File: config.mk
export PLATFORM = asap7
export DESIGN_NAME = sound_ram_arbiter
export DESIGN_NICKNAME = d
export VERILOG_FILES = /design/src/rtl/sound_ram_arbiter.sv
export SDC_FILE = /design/constraint.sdc
export NUM_CORES = 1
export LEC_CHECK = 0
export BUFFER_PORTS_ARGS = -buffer_cell BUFx4_ASAP7_75t_R
export CELL_PAD_IN_SITES_DETAIL_PLACEMENT = 0
export CELL_PAD_IN_SITES_GLOBAL_PLACEMENT = 1
export CORE_UTILIZATION = 42
export CORNER = BC
export DETAILED_ROUTE_END_ITERATION = 7
export GPL_TIMING_DRIVEN = 0
export PLACE_DENSITY = 0.83
export SYNTH_ARGS = -nofsm -noshare
export SYNTH_HDL_FRONTEND = slang
export SYNTH_SLANG_ARGS = --single-unit
File: constraint.sdc
# times in ps, capacitances in fF
create_clock -name CLK_32M -period 439 [get_ports CLK_32M]
set_input_delay 87.8 -clock CLK_32M [delete_from_list [all_inputs] [get_ports CLK_32M]]
set_output_delay 87.8 -clock CLK_32M [all_outputs]
set_load 2 [all_outputs]
File: src/rtl/sound_ram_arbiter.sv
// Shared sound RAM arbiter: main CPU (word) and Z80 (byte) onto one 16-bit
// synchronous RAM, three cycles per access (IDLE -> ACC -> CAP).
module sound_ram_arbiter #(
    parameter bit Z80_PRIORITY = 1'b0
) (
    input  logic        CLK_32M,
    input  logic        reset,
    input  logic        main_req,
    input  logic        main_we,
    input  logic [14:0] main_addr,
    input  logic [15:0] main_din,
    input  logic [1:0]  main_be,
    output logic [15:0] main_dout,
    output logic        main_ack,
    input  logic        z80_req,
    input  logic        z80_we,
    input  logic [15:0] z80_addr,
    input  logic [7:0]  z80_din,
    output logic [7:0]  z80_dout,
    output logic        z80_ack,
    output logic        z80_wait,
    output logic [14:0] ram_addr,
    output logic [15:0] ram_din,
    output logic        ram_we_h,
    output logic        ram_we_l,
    input  logic [15:0] ram_dout
);

    typedef enum logic [1:0] {IDLE, ACC, CAP} state_t;

    state_t      r_state;
    state_t      w_next;
    logic        w_start;
    logic        w_main_el;
    logic        w_z80_el;
    logic        w_gnt_z80;
    logic        r_gnt_z80;
    logic        r_last_z80;
    logic        r_we;
    logic        r_a0;
    logic        r_main_ack;
    logic        r_z80_ack;
    logic [14:0] r_ram_addr;
    logic [15:0] r_ram_din;
    logic        r_we_h;
    logic        r_we_l;
    logic [15:0] r_main_dout;
    logic [7:0]  r_z80_dout;

    // A side being acked this cycle is not eligible, so a held request
    // is not re-granted on its own ack.
    assign w_main_el = main_req & ~r_main_ack;
    assign w_z80_el  = z80_req & ~r_z80_ack;
    assign w_gnt_z80 = w_z80_el & (~w_main_el | Z80_PRIORITY | ~r_last_z80);

    always_ff @(posedge CLK_32M or posedge reset) begin
        if (reset) begin
            r_state <= IDLE;
        end else begin
            r_state <= w_next;
        end
    end

    always_comb begin
        w_next  = r_state;
        w_start = 1'b0;
        unique case (r_state)
            IDLE: begin
                if (w_main_el | w_z80_el) begin
                    w_next  = ACC;
                    w_start = 1'b1;
                end
            end
            ACC:     w_next = CAP;
            CAP:     w_next = IDLE;
            default: w_next = IDLE;
        endcase
    end

    always_ff @(posedge CLK_32M or posedge reset) begin
        if (reset) begin
            r_gnt_z80   <= 1'b0;
            r_last_z80  <= 1'b1;
            r_we        <= 1'b0;
            r_a0        <= 1'b0;
            r_main_ack  <= 1'b0;
            r_z80_ack   <= 1'b0;
            r_ram_addr  <= '0;
            r_ram_din   <= '0;
            r_we_h      <= 1'b0;
            r_we_l      <= 1'b0;
            r_main_dout <= '0;
            r_z80_dout  <= '0;
        end else begin
            r_we_h     <= 1'b0;
            r_we_l     <= 1'b0;
            r_main_ack <= 1'b0;
            r_z80_ack  <= 1'b0;
            if (w_start) begin
                r_gnt_z80  <= w_gnt_z80;
                r_last_z80 <= w_gnt_z80;
                if (w_gnt_z80) begin
                    r_we       <= z80_we;
                    r_a0       <= z80_addr[0];
                    r_ram_addr <= z80_addr[15:1];
                    r_ram_din  <= {z80_din, z80_din};
                    r_we_h     <= z80_we & z80_addr[0];
                    r_we_l     <= z80_we & ~z80_addr[0];
                end else begin
                    r_we       <= main_we;
                    r_a0       <= 1'b0;
                    r_ram_addr <= main_addr;
                    r_ram_din  <= main_din;
                    r_we_h     <= main_we & main_be[1];
                    r_we_l     <= main_we & main_be[0];
                end
            end
            if (r_state == CAP) begin
                if (r_gnt_z80) begin
                    r_z80_ack <= 1'b1;
                    if (!r_we) begin
                        r_z80_dout <= r_a0 ? ram_dout[15:8] : ram_dout[7:0];
                    end
                end else begin
                    r_main_ack <= 1'b1;
                    if (!r_we) begin
                        r_main_dout <= ram_dout;
                    end
                end
            end
        end
    end

    assign main_ack  = r_main_ack;
    assign z80_ack   = r_z80_ack;
    assign z80_wait  = z80_req & ~r_z80_ack;
    assign ram_addr  = r_ram_addr;
    assign ram_din   = r_ram_din;
    assign ram_we_h  = r_we_h;
    assign ram_we_l  = r_we_l;
    assign main_dout = r_main_dout;
    assign z80_dout  = r_z80_dout;

endmodule

==> impl_metrics.ini, run 1 <==
[sta]
tns_ps = 0
slew_violations = 0
setup_viol = 0
max_slew_margin_pct = 66.9
skew_ps = 3.38
worstMarginPinSlew_ps = 106
clock.fmax_mhz = 4400
timing.final.crit_period_ps = 227
final.period_utilization_pct = 51.7
hold_violations = 0
rsz0062_at_grt = false

[synthesis]
synth-simple-area-share_pct = 13.1
seq_area_frac_synth_pct = 51.9
syn_area_sq_um = 47.5
synth-xor-area-share_pct = 0
yosys_warnings = 1
ys_ff_latch = 65
synth.distinct_cells = 26
synthAdderAreaFrac_pct = 0
netlist_instances = 324
avgSynthCellArea_sq_um = 0.147
synth_comb_area_leader = compound AO/OA/AOI/OAI gates
synth_compound_area_share_pct = 23.9

[outcome]
outcome = finished clean

[finish]
area_growth_pct = 44.3
final_cell_mix = BUFx4, INVx1, DFFASRHQNx1, TIEHIx1, NAND2x1
final_nets = 617
antenna_cells = 0
drive_gt1_share_pct = 43.2
final_common_cell = BUFx4

[clocking]
numCtsBuffers = 9
clk_latency_ps = 44
hold_buffers = 0
path_clk_slew_ps = 25
postCtsSetupRepairBufs = 0
cts.root.buffer_cell = BUFx2
cts_tree = built
numClockSinks = 65
cts_buffer_depth = 2
ctsResizeCount = 0
cts_max_level = 3

[global_routing]
grt_pass1_wl_mm = 1.79
grt_remaining_overflow = 0
grt_use_total_pct = 8.69
grt_pass1_vias = 3749
grt_start_max_net_pins = 37

[floorplanning]
core.rowCount = 39
fp.dieW_microns = 12.6
die_area_sq_um = 160
ios = 139
coreArea_sq_um = 111
die-height_microns = 12.6
start_util_pct = 42.6

[worst_setup_path]
rr_endpoint = main_dout[0]
cp_cell_sequence = BUFx4, AND2x4, BUFx4
r2r_slack_ps = 262
worstSetupPathType = primary input to primary output
critPathCaptureType = primary output
path_max_fanout = 3
worst_setup_path_start_kind = primary input
r2r_start = r_state[0]
worstRegToRegCells = 5
timing.critical_path.mode_cell = BUFx4
critPathRequiredTime_ps = 351
slowest_stage = BUFx4
slowest_delay_ps = 19
cp.arrival_ps = 139

[drt]
wl_per_cell_microns = 1.77
drt_pass1_iterations = 3
m3_length_microns = 511
ant_nets = 0
top_layer = M5
viasPerCell = 5.87
vias = 3637
drt-total-wl_mm = 1.10
drt_iter0_drc = 59
remaining_drc_errors = 0
wirelength_m2_microns = 390
wl_m4_microns = 131

[place]
numPortBuffers = 138
dpl.hpwl_microns = 864
gp_congestion = 0.548

[run]
drv_cap = 0

[power_and_ir_drop]
fin_total_pwr_mw = 1.35
powerDensity_nw_per_um2 = 19600
p_leak_nw = 35.8
ir_worst_vdd_uv = 6900

[worst_hold_path]
hold_path.startpoint = ram_din[2]
worstHoldPathType = register to register
min_path_cells = 1
worstHoldEndpoint = ram_din[2]
## layout make-up
type | instances | area, sq um
repair buffers | 139 | 14.4
multi-input cells | 166 | 17.6
plain buffers | 16 | 1.87
inverters | 76 | 3.40
well taps | 78 | 2.27
flip-flops and latches | 65 | 24.6
clock buffers | 14 | 1.50
fillers | 623 | 42.9
clock inverters | 1 | 0.0729
tie cells | 65 | 2.84
## per-layer routing
metal,vias up,global-route usage [%]
M1,1393,-
M7,-,0
M3,255,16.4
M4,77,4.86
M6,0,0
M5,0,3.80
M2,1912,18.0
## cell families (layout without fill, tap and decap cells)
kind of cell           after synthesis  count (layout)
AOI/OAI and AO/OA                   96              96
buffers and inverters               92             246
and+or+nand+nor                     70              70
DFF                                 65              65
other                                1              65
## worst max-delay path: cells and delay by family
kind | cells | cell delay (ps)
buffers and inverters | 2 | 36
and+or+nand+nor | 1 | 15
## where the power goes
group	switching (mW)	internal (mW)
Clock	0.0772	0.0799
Combinational	0.331	0.394
Sequential	0.0726	0.391
## metrics by stage
stage	area (sq um)	hold slack (ps)	utilization, %	std cells	worst slack [ps]
4_1_cts	68.6	38.5	61.5	620	211
6_report	68.6	38.6	61.5	620	212
5_1_grt	68.6	39.2	61.5	620	206
3_5_place_dp	67.0	38.5	60.1	605	212
2_1_floorplan	50.3	37.2	-	388	180
3_3_place_gp	66.7	38.2	59.8	604	118
## synthesized netlist by cell type
master,number,area (sq um)
AND2x4,1,0.146
AO22x1,1,0.131
OA21x2,19,1.94
AND4x1,1,0.102
BUFx3,4,0.350
AND3x1,6,0.525
BUFx6f,5,0.729
AOI21x1,16,1.87
OAI21x1,1,0.117
TIEHIx1,1,0.0437
AO21x1,18,1.57
INVx1,74,3.24
OR4x1,1,0.102
OA211x2,8,0.933
OA22x2,16,2.33
INVx4,1,0.0875
OR3x1,1,0.0875
INVx2,1,0.0583
AOI22x1,17,2.48
BUFx4f,2,0.233
DFFASRHQNx1,65,24.6
BUFx2,4,0.292
NAND2x1,42,3.67
BUFx12f,1,0.262
NOR2x1,1,0.0875
AND2x2,17,1.49
## worst max path at each step
stage	start	to	slack (ps)	depth (start not counted)
after floorplan	reset	r_last_z80	180	1
after global placement	reset	r_last_z80	118	2
final	z80_req	z80_wait	212	3
after detailed placement	z80_req	z80_wait	212	3
after CTS	z80_ack	z80_wait	211	2
after global routing	z80_ack	z80_wait	206	2
## sequential cells by signal (all words and copies together), names as in the netlist, 2 cells and up
name and flops:
r_state 2, main_dout 16, z80_dout 8, ram_din 16, ram_addr 15
Power figures use the tool's default switching activity.
==> inputs of run 2 (changes only) <==
Settings changed: ABC_AREA from default to 1, CORE_UTILIZATION 42 to 40, PLACE_DENSITY 0.83 to 0.78.
Clock period 439 ps to 215 ps, I/O delays scaled along.
==> run 2 against run 1 <==
Compared with the run above: combinational power rose by 130%; critical path depth rose by 4; synthesized cell count rose by 17%; critical endpoint is now ram_addr[14]; final area rose by 6.5%; clock power rose by 130%; clock skew fell by 0.75 ps; count of clock-buffer cells in the layout rose by 1; critical path type is now register to register; sequential power rose by 94%; via count rose by 2.9%; core utilization fell by 3.1 points; sequential share of layout area fell by 2.2 points.
==> impl_metrics.ini, run 2 <==
[outcome]
outcome = finished clean

[floorplanning]
die_area_sq_um = 178
fp.dieW_microns = 13.4
start_util_pct = 41.3
die-height_microns = 13.4
core.rowCount = 41
coreArea_sq_um = 125
ios = 139

[clocking]
cts_buffer_depth = 2
ctsResizeCount = 0
cts_max_level = 3
cts_tree = built
hold_buffers = 0
cts.root.buffer_cell = BUFx4
path_clk_slew_ps = 16
postCtsSetupRepairBufs = 0
clk_latency_ps = 46
numClockSinks = 65
numCtsBuffers = 9

[synthesis]
avgSynthCellArea_sq_um = 0.136
synth_area_leaders = DFFASRHQNx1, OAI21x1, NAND2x1, INVx1, NOR2x1
synth_top_cell_area_share_pct = 47.8
ys_ff_latch = 65
synth.most_common_cell = INVx1
synth_common_cells = INVx1, DFFASRHQNx1, NAND2x1, OAI21x1, NOR2x1
seq_area_frac_synth_pct = 47.8
yosysTopAreaCell = DFFASRHQNx1
async_reset_ff_share_pct = 100
syn_area_sq_um = 51.6
synth_flop_cell = DFFASRHQNx1
synth.distinct_cells = 21
yosys_warnings = 1
netlist_instances = 378

[place]
numPortBuffers = 138
pre_cts_slack_ps = 29.9
gp_congestion = 0.528
dpl.hpwl_microns = 912
placed_cells = 663
place_area_sq_um = 71.2

[finish]
design_area_sq_um = 73.0
fill_cells = 748
final_cell_mix = BUFx4, INVx1, DFFASRHQNx1, TIEHIx1, NAND2x1
final_nets = 671
area_growth_pct = 41.6
drive_gt1_share_pct = 31.2
antenna_cells = 0
fin_cells = 679
final_common_cell = BUFx4

[worst_setup_path]
worstSetupEndpoint = ram_addr[14]
cp-startpoint = z80_ack
path_max_fanout = 10
cp.arrival_ps = 213
worstRegToRegCells = 7
critPathCaptureType = register
worstSetupPathType = register to register
rr_endpoint = ram_addr[14]
r2r_start = z80_ack
worst_setup_path_start_kind = register
r2r_slack_ps = 34
critPathRequiredTime_ps = 247

[global_routing]
grt_use_total_pct = 8.44
grt_start_max_net_pins = 36
grt_pass1_wl_mm = 1.88
grt_pass1_vias = 3895
grt_remaining_overflow = 0

[sta]
clock.fmax_mhz = 5540
slew_violations = 0
skew_ps = 2.63
rsz0062_at_grt = false
max_slew_margin_pct = 63.3
fin_hold_ws_ps = 12.2
setup_viol = 0
timing.final.crit_period_ps = 181
final.period_utilization_pct = 84.0
worstMarginPinSlew_ps = 118
hold_violations = 0
fin_ws_ps = 34.4

[drt]
drt_pass1_iterations = 4
viasPerCell = 5.51
remaining_drc_errors = 0
drt-total-wl_mm = 1.16
vias = 3744
ant_nets = 0
wl_per_cell_microns = 1.70
drt_iter0_drc = 67

[power_and_ir_drop]
fin_total_pwr_mw = 2.91
p_leak_nw = 35.5
ir_worst_vdd_uv = 17700
powerDensity_nw_per_um2 = 39800

[run]
drv_cap = 0

[worst_hold_path]
worstHoldPathType = primary input to register
[run 2: per-layer routing]
metal	wire, microns	up-vias	global-route usage (%)
M7	0	-	0
M6	0	0	0
M5	79	0	4.41
M4	117	91	4.09
M3	527	231	15.7
M2	432	1923	17.8
M1	-	1499	-
[run 2: critical path, cell delays in order, from the launching register on]
cell and delay (ps):
DFFASRHQNx1 51, NAND2x1 21, AOI21x1 11, BUFx6f 18, INVx4 13, BUFx4f 23, NOR2x1 12, OAI21x1 10
[run 2: final cells by class]
class	instances	area, sq um	share of cell area [%]
Buffer	19	1.95	2.67
Clock buffer	15	1.78	2.44
Clock inverter	1	0.0729	0.0998
Inverter	82	3.66	5.01
Multi-Input combinational cell	211	21.3	29.2
Sequential cell	65	24.6	33.7
Tap cell	82	2.39	3.27
Tie cell	65	2.84	3.89
Timing Repair Buffer	139	14.4	19.7
[run 2: worst min-delay path by stage]
| stage | startpoint | end | slack [ps] | depth (start not counted) |
|---|---|---|---|---|
| 6_report | ram_dout[3] | main_dout[3] | 12 | 3 |
| 5_1_grt | ram_dout[4] | main_dout[4] | 10 | 3 |
| 4_1_cts | ram_dout[1] | main_dout[1] | 11 | 3 |
| 3_5_place_dp | z80_dout[3] | z80_dout[3] | 38 | 1 |
| 3_3_place_gp | z80_dout[2] | z80_dout[2] | 38 | 1 |
| 2_1_floorplan | z80_dout[1] | z80_dout[1] | 37 | 1 |
[run 2: cell families after synthesis]
logic type / share of synthesized area, %
simple gates: 20.0
buf+inv: 10.9
compound gates: 21.3
flops: 47.8
other cells: 0.0848
[run 2: report_power, final]
group / switching [mW] / leakage [nW] / total (mW) / internal [mW]
clock: 0.163 / 1.47 / 0.366 / 0.203
combinational: 0.908 / 26.4 / 1.65 / 0.739
sequential: 0.100 / 7.59 / 0.898 / 0.798
total: 1.17 / 35.5 / 2.91 / 1.74
[run 2: through the flow]
stage / TNS, ps / utilization, %
2_1_floorplan: 0 / -
5_1_grt: 0 / 58.5
4_1_cts: 0 / 58.5
3_5_place_dp: 0 / 57.0
6_report: 0 / 58.5
3_3_place_gp: -65.4 / 56.7
==> inputs of run 3 (changes only) <==
Clock period 215 ps to 170 ps, I/O delays scaled along.
==> run 3 against run 2 <==
Compared with the run above: core utilization is 1.3 points higher; first-iteration DRC count is 4.5% lower; via count is 2.4% higher; global-route usage is 0.078 points higher; fmax is 8.4% higher; non-clock buffer count is 10 higher; die area stayed put; clock skew hardly changed; sequential share of layout area is 0.73 points lower; register-to-register slack worse by 31 ps.
==> impl_metrics.ini, run 3 (synthesis gave the netlist of run 2 again) <==
[worst_setup_path]
path_max_fanout = 6
worstSetupPathType = register to register
critPathRequiredTime_ps = 202
cpLargestDelayFamily = flip-flops
slowest_delay_ps = 50
cp.buffers_inverters = 2
cp_cell_sequence = AND2x4, BUFx6f, OAI21x1, BUFx6f, AOI21x1, AOI21x1
cp.arrival_ps = 199
worst_setup_path_start_kind = register
critPathCaptureType = register
slowest_stage = DFFASRHQNx1

[sta]
clock.fmax_mhz = 6000
max_slew_margin_pct = 24.6
rsz0062_at_grt = true
worstMarginPinSlew_ps = 241
skew_ps = 2.63
setup_viol = 0
final.period_utilization_pct = 98.0
hold_violations = 0
slew_violations = 0
timing.final.crit_period_ps = 167

[clocking]
clk_latency_ps = 46
path_clk_slew_ps = 15
cts_tree = built
cts_max_level = 3
numCtsBuffers = 9
numClockSinks = 65
hold_buffers = 0
cts_buffer_depth = 2
cts.root.buffer_cell = BUFx4

[floorplanning]
start_util_pct = 41.3
die-height_microns = 13.4
coreArea_sq_um = 125
ios = 139
die_area_sq_um = 178
core.rowCount = 41
fp.dieW_microns = 13.4

[worst_hold_path]
worstHoldPathType = primary input to register

[place]
gp_congestion = 0.530
dpl.hpwl_microns = 914
place_area_sq_um = 70.9
numPortBuffers = 138

[power_and_ir_drop]
powerDensity_nw_per_um2 = 50100
ir_worst_vdd_uv = 24600
fin_total_pwr_mw = 3.74
p_leak_nw = 37.1

[finish]
antenna_cells = 0
final_nets = 681
design_area_sq_um = 74.7
area_growth_pct = 44.7
drive_gt1_share_pct = 33.2
final_cell_mix = BUFx4, INVx1, DFFASRHQNx1, TIEHIx1, NAND2x1
final_common_cell = BUFx4
post-route-util_pct = 59.8

[global_routing]
grt_use_total_pct = 8.51
grt_remaining_overflow = 0
grt_start_max_net_pins = 66
grt_busiest_layer = M2
m2_usage_pct = 17.8
grt_pass1_vias = 3854
grt_pass1_wl_mm = 1.90
m3_usage_pct = 15.4
use_m4_pct = 4.43

[drt]
ant_nets = 0
remaining_drc_errors = 0
drt-total-wl_mm = 1.17
drt_iter0_drc = 64
vias = 3833
drt_pass1_iterations = 3
viasPerCell = 5.58
wl_per_cell_microns = 1.71

[run]
drv_cap = 0

[outcome]
outcome = finished clean
run 3: cell count changes in the layout (fill, tap and decap cells not counted), moves of 2 or more:
cell	previous run	this run
BUFx6f	4	7
NOR2x2	0	6
NOR2x1	40	34
BUFx3	7	13
BUFx12f	0	4
BUFx12	2	0
run 3: metrics by stage:
| stage | std cells | hold WS, ps | setup TNS (ps) | setup WS, ps |
|---|---|---|---|---|
| floorplan | 442 | 34.7 | 0 | 6.53 |
| global placement | 662 | 38.0 | -102 | -6.95 |
| detailed placement | 662 | 38.2 | -159 | -8.39 |
| CTS | 680 | 2.83 | -0.821 | -0.821 |
| global route | 687 | 0.512 | -64.6 | -3.42 |
| finish | 687 | 4.30 | 0 | 3.37 |
run 3: layer usage:
| layer | vias up | wire length, microns |
|---|---|---|
| M1 | 1517 | - |
| M4 | 94 | 110 |
| M7 | - | 0 |
| M3 | 210 | 533 |
| M5 | 0 | 96 |
| M6 | 0 | 0 |
| M2 | 2012 | 433 |
run 3: power by group:
group          internal (mW)  leakage [nW]  switching, mW  total, mW
logic                   1.02          28.4           1.19       2.22
registers               1.01          7.59          0.121       1.13
clock network          0.201          1.12          0.190      0.391
run 3: worst paths after layout:
kind,from,end,slack (ps),depth (start not counted)
worst max register to register,z80_ack,ram_din[12],3,6
worst min-delay path,ram_dout[3],main_dout[3],4,3
max in group asynchronous,reset,r_last_z80,56,2
min in group asynchronous,reset,ram_din[4],33,2
worst max-delay path,z80_ack,ram_din[12],3,6
worst min register to register,z80_dout[1],z80_dout[1],38,1
run 3: timing repair:
item,CTS,global route
gates resized for setup,6,19
cloned,0,2
pin swaps,3,18
setup endpoints to repair,35,37
endpoints found under the hold margin,0,0
setup buffers,4,6
run 3: cell type report:
class                      instances  area (sq um)
fill                             732          50.3
sequential                        65          24.6
multi-input combinational        211          21.7
timing repair buffer             150          15.5
inverter                          82          3.72
tie                               65          2.84
tap                               82          2.39
buffer                            18          2.38
clock buffer                      14          1.49
run 3: worst min-delay path, delay by kind of cell:
| kind | cells | cell delay (ps) |
|---|---|---|
| buf+inv | 2 | 23 |
| compound gates | 1 | 6 |
